===== config.mk =====
export PLATFORM = ihp-sg13g2
export DESIGN_NAME = instruction_encoder
export DESIGN_NICKNAME = d
export VERILOG_FILES = /design/src/rtl/instruction_encoder.sv
export SDC_FILE = /design/constraint.sdc
export NUM_CORES = 1
export LEC_CHECK = 0
export BUFFER_PORTS_ARGS = -buffer_cell sg13g2_buf_2
export CORE_MARGIN = 35
export CORE_UTILIZATION = 59
export DETAILED_ROUTE_END_ITERATION = 10
export GPL_TIMING_DRIVEN = 0
export MAX_ROUTING_LAYER = Metal4
export PLACE_DENSITY = 0.87
export SYNTH_ARGS = -nofsm -noshare
export SYNTH_HDL_FRONTEND = slang
export SYNTH_SLANG_ARGS = --single-unit

===== constraint.sdc =====
create_clock -name clock -period 3.3 [get_ports clock]
set_clock_uncertainty 0.15 [all_clocks]
set_input_delay 0.165 -clock clock [delete_from_list [all_inputs] [get_ports clock]]
set_output_delay 0.165 -clock clock [all_outputs]
set_load 0.02 [all_outputs]

===== src/rtl/instruction_encoder.sv =====
// instruction_encoder
//   Encodes one RV32I operation plus its operand fields into a 32-bit
//   instruction word. It then streams that word out as four bytes, least
//   significant byte first. The program loader and the self-test path use it
//   to write instruction memory over an 8-bit IO.
//
// Configuration macro:
//   ENCODER_RANGE_CHECK_EN - when defined, an immediate that does not fit its
//                            format is rejected with an error pulse. When
//                            undefined, out-of-range immediate bits are
//                            silently truncated.
//
// Ports:
//   clock, reset      - rising-edge clock, synchronous active-high reset
//   in_valid/in_ready - request handshake (ready only while idle)
//   operation, rd, rs1, rs2, immediate - the request fields
//   byte_valid/byte_ready/out_byte     - byte stream, LSB first
//   instruction_word  - last successfully encoded word
//   error             - one-cycle pulse when a request cannot be encoded
//   encoded_count     - number of words fully streamed out (wraps)

package instruction_encoder_pkg;
  typedef enum logic [5:0] {
    invalid,
    lui, auipc, jal, jalr,
    beq, bne, blt, bge, bltu, bgeu,
    lb, lh, lw, lbu, lhu,
    sb, sh, sw,
    addi, slti, xori, ori, andi,
    slli, srli, srai,
    add, sub, sll, slt, xor_, srl, sra, or_, and_
  } operation_t;
endpackage

module instruction_encoder
  import instruction_encoder_pkg::*;
#(
  parameter int COUNT_WIDTH = 16
) (
  input  logic                   clock,
  input  logic                   reset,
  input  logic                   in_valid,
  output logic                   in_ready,
  input  operation_t             operation,
  input  logic [4:0]             rd,
  input  logic [4:0]             rs1,
  input  logic [4:0]             rs2,
  input  logic [31:0]            immediate,
  output logic                   byte_valid,
  input  logic                   byte_ready,
  output logic [7:0]             out_byte,
  output logic [31:0]            instruction_word,
  output logic                   error,
  output logic [COUNT_WIDTH-1:0] encoded_count
);

  typedef enum logic {IDLE, SEND} state_t;
  typedef enum logic [2:0] {FMT_NONE, FMT_U, FMT_J, FMT_I, FMT_SH, FMT_S, FMT_B, FMT_R} fmt_t;

  localparam logic [6:0] OP_LUI    = 7'b0110111;
  localparam logic [6:0] OP_AUIPC  = 7'b0010111;
  localparam logic [6:0] OP_JAL    = 7'b1101111;
  localparam logic [6:0] OP_JALR   = 7'b1100111;
  localparam logic [6:0] OP_LOAD   = 7'b0000011;
  localparam logic [6:0] OP_ALUI   = 7'b0010011;
  localparam logic [6:0] OP_STORE  = 7'b0100011;
  localparam logic [6:0] OP_BRANCH = 7'b1100011;
  localparam logic [6:0] OP_ALU    = 7'b0110011;
  localparam logic [6:0] F7_ALT    = 7'b0100000;

  state_t      state;
  logic [1:0]  byte_idx;

  fmt_t        fmt;
  logic [6:0]  opc;
  logic [2:0]  f3;
  logic [6:0]  f7;
  logic [31:0] enc_word;
  logic        range_ok;
  logic        enc_ok;

  // Combinational encoder: classify the operation, then assemble the fields.
  always_comb begin
    // NOTE: every variable gets a default first so no path leaves it unassigned (no latches).
    fmt      = FMT_NONE;
    opc      = '0;
    f3       = '0;
    f7       = '0;
    enc_word = '0;
    range_ok = 1'b1;

    case (operation)
      lui:   begin fmt = FMT_U;  opc = OP_LUI;    end
      auipc: begin fmt = FMT_U;  opc = OP_AUIPC;  end
      jal:   begin fmt = FMT_J;  opc = OP_JAL;    end
      jalr:  begin fmt = FMT_I;  opc = OP_JALR;   f3 = 3'b000; end
      lb:    begin fmt = FMT_I;  opc = OP_LOAD;   f3 = 3'b000; end
      lh:    begin fmt = FMT_I;  opc = OP_LOAD;   f3 = 3'b001; end
      lw:    begin fmt = FMT_I;  opc = OP_LOAD;   f3 = 3'b010; end
      lbu:   begin fmt = FMT_I;  opc = OP_LOAD;   f3 = 3'b100; end
      lhu:   begin fmt = FMT_I;  opc = OP_LOAD;   f3 = 3'b101; end
      addi:  begin fmt = FMT_I;  opc = OP_ALUI;   f3 = 3'b000; end
      slti:  begin fmt = FMT_I;  opc = OP_ALUI;   f3 = 3'b010; end
      xori:  begin fmt = FMT_I;  opc = OP_ALUI;   f3 = 3'b100; end
      ori:   begin fmt = FMT_I;  opc = OP_ALUI;   f3 = 3'b110; end
      andi:  begin fmt = FMT_I;  opc = OP_ALUI;   f3 = 3'b111; end
      slli:  begin fmt = FMT_SH; opc = OP_ALUI;   f3 = 3'b001; end
      srli:  begin fmt = FMT_SH; opc = OP_ALUI;   f3 = 3'b101; end
      srai:  begin fmt = FMT_SH; opc = OP_ALUI;   f3 = 3'b101; f7 = F7_ALT; end
      sb:    begin fmt = FMT_S;  opc = OP_STORE;  f3 = 3'b000; end
      sh:    begin fmt = FMT_S;  opc = OP_STORE;  f3 = 3'b001; end
      sw:    begin fmt = FMT_S;  opc = OP_STORE;  f3 = 3'b010; end
      beq:   begin fmt = FMT_B;  opc = OP_BRANCH; f3 = 3'b000; end
      bne:   begin fmt = FMT_B;  opc = OP_BRANCH; f3 = 3'b001; end
      blt:   begin fmt = FMT_B;  opc = OP_BRANCH; f3 = 3'b100; end
      bge:   begin fmt = FMT_B;  opc = OP_BRANCH; f3 = 3'b101; end
      bltu:  begin fmt = FMT_B;  opc = OP_BRANCH; f3 = 3'b110; end
      bgeu:  begin fmt = FMT_B;  opc = OP_BRANCH; f3 = 3'b111; end
      add:   begin fmt = FMT_R;  opc = OP_ALU;    f3 = 3'b000; end
      sub:   begin fmt = FMT_R;  opc = OP_ALU;    f3 = 3'b000; f7 = F7_ALT; end
      sll:   begin fmt = FMT_R;  opc = OP_ALU;    f3 = 3'b001; end
      slt:   begin fmt = FMT_R;  opc = OP_ALU;    f3 = 3'b010; end
      xor_:  begin fmt = FMT_R;  opc = OP_ALU;    f3 = 3'b100; end
      srl:   begin fmt = FMT_R;  opc = OP_ALU;    f3 = 3'b101; end
      sra:   begin fmt = FMT_R;  opc = OP_ALU;    f3 = 3'b101; f7 = F7_ALT; end
      or_:   begin fmt = FMT_R;  opc = OP_ALU;    f3 = 3'b110; end
      and_:  begin fmt = FMT_R;  opc = OP_ALU;    f3 = 3'b111; end
      default: fmt = FMT_NONE;
    endcase

    case (fmt)
      FMT_U:  enc_word = {immediate[31:12], rd, opc};
      FMT_J:  enc_word = {immediate[20], immediate[10:1], immediate[11],
                          immediate[19:12], rd, opc};
      FMT_I:  enc_word = {immediate[11:0], rs1, f3, rd, opc};
      FMT_SH: enc_word = {f7, immediate[4:0], rs1, f3, rd, opc};
      FMT_S:  enc_word = {immediate[11:5], rs2, rs1, f3, immediate[4:0], opc};
      FMT_B:  enc_word = {immediate[12], immediate[10:5], rs2, rs1, f3,
                          immediate[4:1], immediate[11], opc};
      FMT_R:  enc_word = {f7, rs2, rs1, f3, rd, opc};
      default: enc_word = '0;
    endcase

`ifdef ENCODER_RANGE_CHECK_EN
    // The immediate must be representable: sign bits above the field must be
    // copies of the field's top bit, and branch/jump offsets must be even.
    case (fmt)
      FMT_I, FMT_S: range_ok = (immediate[31:11] == '0) || (immediate[31:11] == '1);
      FMT_B:  range_ok = ((immediate[31:12] == '0) || (immediate[31:12] == '1)) && !immediate[0];
      FMT_J:  range_ok = ((immediate[31:20] == '0) || (immediate[31:20] == '1)) && !immediate[0];
      FMT_SH: range_ok = (immediate[31:5] == '0);
      FMT_U:  range_ok = (immediate[11:0] == '0);
      default: range_ok = 1'b1;
    endcase
`else
    range_ok = 1'b1;
`endif

    enc_ok = (fmt != FMT_NONE) && range_ok;
  end

  // Control FSM with registered outputs.
  always_ff @(posedge clock) begin
    // NOTE: sequential state uses non-blocking assignments so every register samples pre-edge values.
    if (reset) begin
      state            <= IDLE;
      in_ready         <= 1'b1;
      byte_valid       <= 1'b0;
      out_byte         <= '0;
      byte_idx         <= '0;
      instruction_word <= '0;
      error            <= 1'b0;
      encoded_count    <= '0;
    end else begin
      error <= 1'b0;
      unique case (state)
        IDLE: begin
          if (in_valid && in_ready) begin
            if (enc_ok) begin
              instruction_word <= enc_word;
              out_byte         <= enc_word[7:0];
              byte_idx         <= '0;
              byte_valid       <= 1'b1;
              in_ready         <= 1'b0;
              state            <= SEND;
            end else begin
              error <= 1'b1;
            end
          end
        end
        SEND: begin
          if (byte_valid && byte_ready) begin
            if (byte_idx == 2'd3) begin
              encoded_count <= encoded_count + COUNT_WIDTH'(1);
              byte_valid    <= 1'b0;
              in_ready      <= 1'b1;
              state         <= IDLE;
            end else begin
              byte_idx <= byte_idx + 2'd1;
              // Preload the next byte so out_byte stays a plain register.
              out_byte <= instruction_word[{byte_idx + 2'd1, 3'b000} +: 8];
            end
          end
        end
      endcase
    end
  end

endmodule


==> results of run 1 <==
==> final cells by class <==
class,instances,area (sq um)
buffer,43,472
sequential,61,2990
timing repair buffer,190,2010
fill,377,1650
tie,61,443
inverter,13,70.8
clock inverter,3,16.3
clock buffer,17,392
multi-input combinational,326,3490
==> flip-flops by register name (all words and copies together), names as in the netlist <==
register and flops:
byte_valid 1, in_ready 1, instruction_word 31, state 1, error 1, out_byte 8
encoded_count 16, byte_idx 2
==> cells in the mapped netlist, drive strengths merged <==
cell type and instances:
nor4 5, or2 4, nor2 57, mux4 8, nor3 20, a21oi 42
nand3 14, nand2 24, and3 2, mux2 4, or4 2, nand2b 5
inv 13, tiehi 1, nand4 5, dfrbpq 61, o21ai 38, nor2b 13
a22oi 12, xnor2 15, and4 2, a221oi 26, xor2 7, buf 43
and2 13, a21o 5, or3 3
==> kinds of logic (layout without fill, tap and decap cells) <==
logic type / Yosys count / in the layout / synth area share
multiplexers: 12 / 12 / 0.0540
AND/OR/NAND/NOR: 169 / 169 / 0.213
XOR/XNOR: 22 / 22 / 0.0454
AO/OA/AOI/OAI: 123 / 123 / 0.185
other: 1 / 61 / 0.00103
flip-flops: 61 / 61 / 0.425
buffers and inverters: 56 / 266 / 0.0772
==> power breakdown <==
group	total, W	switching, W	internal, W
clock network	0.000581	0.000214	0.000367
registers	0.00107	0.0000218	0.00105
logic	0.000321	0.000176	0.000145
==> stage by stage <==
| stage | util | area, sq um | setup WS, ps |
|---|---|---|---|
| finish | 0.857 | 9880 | 975 |
| global route | 0.857 | 9880 | 920 |
| CTS | 0.857 | 9880 | 1060 |
| detailed placement | 0.755 | 8700 | 1300 |
| global placement | 0.735 | 8470 | 1710 |
| floorplan | - | 7460 | 1900 |
==> routing by layer <==
| layer | share of wire | GRT usage | up-vias |
|---|---|---|---|
| Metal3 | 0.43 | 0.150 | 394 |
| Metal4 | 0.11 | 0.0135 | 0 |
| Metal2 | 0.47 | 0.250 | 2180 |
| Metal5 | 0 | - | - |
| Metal1 | - | - | 2120 |
==> critical path, delay by kind of cell (launching register included) <==
family / cells / cell delay, ps
DFF: 1 / 190
AOI/OAI and AO/OA: 1 / 70
and+or+nand+nor: 3 / 260
buffers and inverters: 7 / 1540
==> how the worst min path moves through the flow <==
stage	slack, ps	to	startpoint
after floorplan	120	instruction_word[21]	rs2[1]
after global placement	140	out_byte[7]	out_byte[7]
after detailed placement	150	out_byte[7]	out_byte[7]
after CTS	40	byte_idx[0]	byte_ready
after global routing	40	byte_idx[0]	byte_ready
final	50	byte_idx[0]	byte_ready
==> what timing repair did <==
item                      4_1_cts  5_1_grt
hold buffers                   47        0
gates resized for setup         0        0
hold endpoints to repair       25        0
setup buffers                   0        0
==> results.json, run 1 <==
{
  "status": "complete, but fails checks",
  "violations": "fanout limit",
  "p_per_area_nw_per_um2": 199,
  "final_common_cell": "buf_2",
  "hp-class": "in -> reg",
  "ys_seq_area_frac": 0.425,
  "cp.arrival_ps": 2390,
  "die_x_um": 179,
  "die_h_um": 179,
  "area_growth_pct": 40.6,
  "p_total_w": 0.00197,
  "drive_gt1_frac": 0.234,
  "fin_setup_tns_ps": 0,
  "ir_worst_vdd_mv": 3.79,
  "dieArea_sq_um": 32100,
  "hold_viol": 0,
  "slew_violations": 0,
  "fin_crit_ps": 2330,
  "yosysTopAreaCell": "dfrbpq_1",
  "detail-route-antenna-nets": 0,
  "leakage_nw": 193,
  "h-tree-depth": 4,
  "place_congestion": 0.731,
  "cts_tree": "done",
  "firstDrtPassIters": 5,
  "endpoint_kind": "flop",
  "relSlewSlack": 0.831,
  "well_tap_count": 0,
  "cp_max_fo": 8,
  "rr_startpoint": "state",
  "drt_iter0_drc": 667,
  "wl_metal3_mm": 10.3,
  "fmax_mhz": 430,
  "slowest_stage": "dlygate4sd3_1",
  "drv_fanout": 1,
  "layoutNonFillerInstCount": 714,
  "ys_types": 35,
  "crit_chain": "buf_8, buf_1, nor2_1, nand2_1, buf_2, buf_4, buf_1, a221oi_1, dlygate4sd3_1, nor3_1, dlygate4sd3_1",
  "clock_latency_ps": 330,
  "synth_top_area_share": 0.425,
  "clk_pin_slew_ps": 30,
  "grt_use_total": 0.139,
  "wl_metal2_mm": 11.2,
  "wl_per_cell_um": 33.7,
  "whs_ps": 52.3,
  "core_sq_um": 11500,
  "syn_inst": 444,
  "layout_common_cells": "buf_2 (122), dfrbpq_1 (61), tiehi (61), nor2_1 (53), dlygate4sd3_1 (47)",
  "finalSetupViolations": 0,
  "synth_area_leaders": "dfrbpq_1 (43%), nor2_1 (5.5%), a21oi_1 (5.4%)",
  "timing.rr.end": "instruction_word[25]",
  "worst_ep_required_time_ps": 3360,
  "rows": 28,
  "finalCritPeriodShare": 0.705,
  "ff2ff_setup_slack_ps": 970,
  "grt_pass1_wl_mm": 35.2,
  "via_per_inst": 6.57,
  "port_buffers": 111,
  "grt_setup_unrepaired": "false",
  "via_count": 4694,
  "antenna_found_initial": 0,
  "synth_area_sq_um": 7030,
  "root_buffer": "buf_4",
  "yosys_register_bits": 61,
  "initial_utilization": 0.610,
  "antennaDiodeCount": 0,
  "whs_path_depth": 6,
  "routed-wl-metal4_mm": 2.58,
  "syn_avg_cell_area_sq_um": 15.8,
  "grt_max_degree": 17,
  "grt_pass1_vias": 4614,
  "overflow": 0,
  "ios": 116,
  "yosysWarnings": 1,
  "dpl.hpwl_mm": 17.3,
  "cts_buffer_depth": 2,
  "startpoint_type": "flop",
  "slowest_delay_ps": 430,
  "dp.cells": 647,
  "worst-setup-path-type": "reg -> reg",
  "rr_worst_depth": 11,
  "setup.worst_path.start": "state",
  "routed_wl_mm": 24.1,
  "drcViolationCount": 0,
  "nNetsFinal": 770,
  "tightest_slew_ps": 423,
  "cts_buffers": 17,
  "maxCapViolations": 0,
  "cts.sinks": 61,
  "crit_end": "instruction_word[25]"
}
No activity file was read; power rests on OpenSTA's default activity.
==> run 2: changes to the inputs <==
--- a/config.mk
+++ b/config.mk
@@ -5,13 +5,14 @@
 export SDC_FILE = /design/constraint.sdc
 export NUM_CORES = 1
 export LEC_CHECK = 0
+export ABC_AREA = 1
 export BUFFER_PORTS_ARGS = -buffer_cell sg13g2_buf_2
 export CORE_MARGIN = 35
-export CORE_UTILIZATION = 59
+export CORE_UTILIZATION = 53
 export DETAILED_ROUTE_END_ITERATION = 10
 export GPL_TIMING_DRIVEN = 0
 export MAX_ROUTING_LAYER = Metal4
-export PLACE_DENSITY = 0.87
+export PLACE_DENSITY = 0.8
 export SYNTH_ARGS = -nofsm -noshare
 export SYNTH_HDL_FRONTEND = slang
 export SYNTH_SLANG_ARGS = --single-unit
==> constraint.sdc (replaced) <==
create_clock -name clock -period 2.2 [get_ports clock]
set_clock_uncertainty 0.15 [all_clocks]
set_input_delay 0.11 -clock clock [delete_from_list [all_inputs] [get_ports clock]]
set_output_delay 0.11 -clock clock [all_outputs]
set_load 0.02 [all_outputs]
==> run 2 against run 1 <==
Compared with the run above:
- the run still ends with fanout limit unresolved
- worst setup slack got worse by 880 ps
- critical path depth rose by 10
- area after synthesis fell by 9.7%
- largest cell class is now sequential cells
- cell area fell by 6.6%
==> results.json, run 2 <==
{
  "grt_pass1_vias": 4213,
  "reg_top3": "instruction_word x31, encoded_count x16, out_byte x8",
  "slowest_delay_ps": 230,
  "core_sq_um": 11500,
  "startpoint_type": "primary input",
  "drv_fanout": 1,
  "final_area_sq_um": 9230,
  "die_x_um": 179,
  "switching_share": 0.217,
  "cts_buffers": 17,
  "grt_pass1_wl_mm": 31.3,
  "worst_ep_required_time_ps": 2250,
  "worst-setup-path-type": "in -> reg",
  "port_buffers": 114,
  "hp-class": "in -> reg",
  "slowest_stage": "buf_1",
  "status": "complete, but fails checks",
  "fillers": 495,
  "drive_gt1_frac": 0.217,
  "p_comb_frac": 0.168,
  "firstDrtPassIters": 5,
  "cts_tree": "done",
  "yosysTopAreaCell": "dfrbpq_1",
  "wl_per_cell_um": 29.9,
  "p_clk_frac": 0.289,
  "cp_num_buf_inv": 10,
  "synthTopCellsByCount": "a21oi_1 (68), dfrbpq_1 (61), nor2_1 (61)",
  "synth_area_sq_um": 6350,
  "yosysMostFrequentCell": "a21oi_1",
  "dieArea_sq_um": 32200,
  "net-switching-power_w": 0.000655,
  "ys_seq_area_frac": 0.471,
  "crit_chain": "buf_2, nand2_2, inv_2, buf_1, nand2_1, inv_1, nand2_1, nand2_1, nor2_1, nand2_1, nor2_1, nand3_1, buf_4, nand2_2, inv_2, buf_4, buf_1, buf_8, buf_1, o21ai_1, a21oi_1",
  "tightest_slew_ps": 410,
  "maxCapViolations": 0,
  "finalCritPeriodShare": 0.959,
  "cp.arrival_ps": 2160,
  "initial_utilization": 0.550,
  "fin_setup_tns_ps": 0,
  "drt_iter0_drc": 404,
  "crit_top_cell": "nand2_1",
  "root_buffer": "buf_4",
  "via_per_inst": 6.07,
  "antenna_found_initial": 0,
  "whs_ps": 67.2,
  "clk_pin_slew_ps": 30,
  "fmax_mhz": 474,
  "top_register": "instruction_word",
  "p_int_w": 0.00236,
  "overflow": 0,
  "hold_path.startpoint": "operation[1]",
  "synth_top_area_share": 0.471,
  "h-tree-depth": 4,
  "well_tap_count": 0,
  "synth_ff_type": "dfrbpq_1",
  "hold_viol": 0,
  "p_per_area_nw_per_um2": 327,
  "rows": 28,
  "cts.sinks": 61,
  "drcViolationCount": 0,
  "grt_max_degree": 17,
  "endpoint_kind": "flop",
  "yosys_register_bits": 61,
  "dpl.hpwl_mm": 16.1,
  "via_count": 4387,
  "largest_reg_flops": 31,
  "clock_latency_ps": 330,
  "ys_types": 26,
  "grt_use_total": 0.123,
  "placement.cell_area_sq_um": 7950,
  "syn_avg_cell_area_sq_um": 13.9,
  "relSlewSlack": 0.836,
  "place_congestion": 0.705,
  "crit_family": "buffers and inverters",
  "final_common_cell": "buf_2",
  "finalSetupViolations": 0,
  "detail-route-antenna-nets": 0,
  "routed_wl_mm": 21.6,
  "area_growth_pct": 45.5,
  "cp_max_fo": 8,
  "syn_inst": 455,
  "layout_common_cells": "buf_2 (116), a21oi_1 (68), nor2_1 (61), dfrbpq_1 (61), tiehi (61)",
  "violations": "fanout limit",
  "yosysWarnings": 1,
  "slew_violations": 0,
  "antennaDiodeCount": 0,
  "nNetsFinal": 779,
  "fin_crit_ps": 2110,
  "seqPwrFrac": 0.543,
  "die_h_um": 179,
  "setup.worst_path.start": "operation[1]",
  "rr_startpoint": "byte_idx[1]",
  "leakage_nw": 212,
  "synth_area_leaders": "dfrbpq_1 (47%), a21oi_1 (9.7%), nor2_1 (7.0%)",
  "ios": 116,
  "cts_buffer_depth": 2,
  "ir_worst_vdd_mv": 4.59
}
-- run 2: worst min-delay path: stages --
cell	delay, ps
buf_2	100
a21oi_1	110
nand4_1	60
a21oi_1	40
a21oi_1	60
-- run 2: path summary, 6_finish.rpt --
check             cells past startpoint                   end  slack [ps]
hold reg to reg                       2           out_byte[2]         160
hold / removal                        5  instruction_word[14]          70
setup reg to reg                      9     encoded_count[15]         290
setup / recovery                     21  instruction_word[16]          90
-- run 2: per-layer routing --
layer   GRT usage  share of wire  wire length, um
Metal3      0.134           0.42             9040
Metal5          -              0                0
Metal4    0.00793          0.096             2080
Metal2      0.223           0.49            10500
-- run 2: through the flow --
step	setup WS (ps)	instances	power, W	util
finish	90.3	723	0.00302	0.801
floorplan	629	515	0.00186	-
detailed placement	-245	647	0.00206	0.689
CTS	98.7	718	0.00300	0.797
global placement	179	629	0.00203	0.678
global route	-28.4	723	0.00311	0.801
-- run 2: power groups by stage --
stage	Sequential [W]	Clock, W	Combinational (W)
finish	0.00164	0.000871	0.000508
CTS	0.00164	0.000882	0.000480
global route	0.00164	0.000927	0.000543
global placement	0.00165	0	0.000383
detailed placement	0.00165	0	0.000406
floorplan	0.00168	0	0.000186
-- run 2: repair_timing --
item / 4_1_cts / 5_1_grt
setup buffers: 0 / 5
resized for setup: 0 / 0
hold buffers: 51 / 0
hold endpoints to repair: 35 / 0
setup endpoints to repair: 0 / 21
-- run 2: area by class of cell --
| cell class | count | area (sq um) | share of cell area |
|---|---|---|---|
| Clock buffer | 17 | 392 | 0.0425 |
| Sequential cell | 61 | 2990 | 0.324 |
| Clock inverter | 3 | 16.3 | 0.00177 |
| Buffer | 17 | 172 | 0.0187 |
| Tie cell | 61 | 443 | 0.0480 |
| Inverter | 48 | 274 | 0.0297 |
| Timing Repair Buffer | 188 | 2040 | 0.221 |
| Multi-Input combinational cell | 328 | 2900 | 0.315 |
-- run 2: logic make-up after synthesis --
logic type      share of synthesized area
buf+inv                            0.0703
flops                               0.471
compound gates                      0.218
other cells                       0.00114
simple gates                        0.240
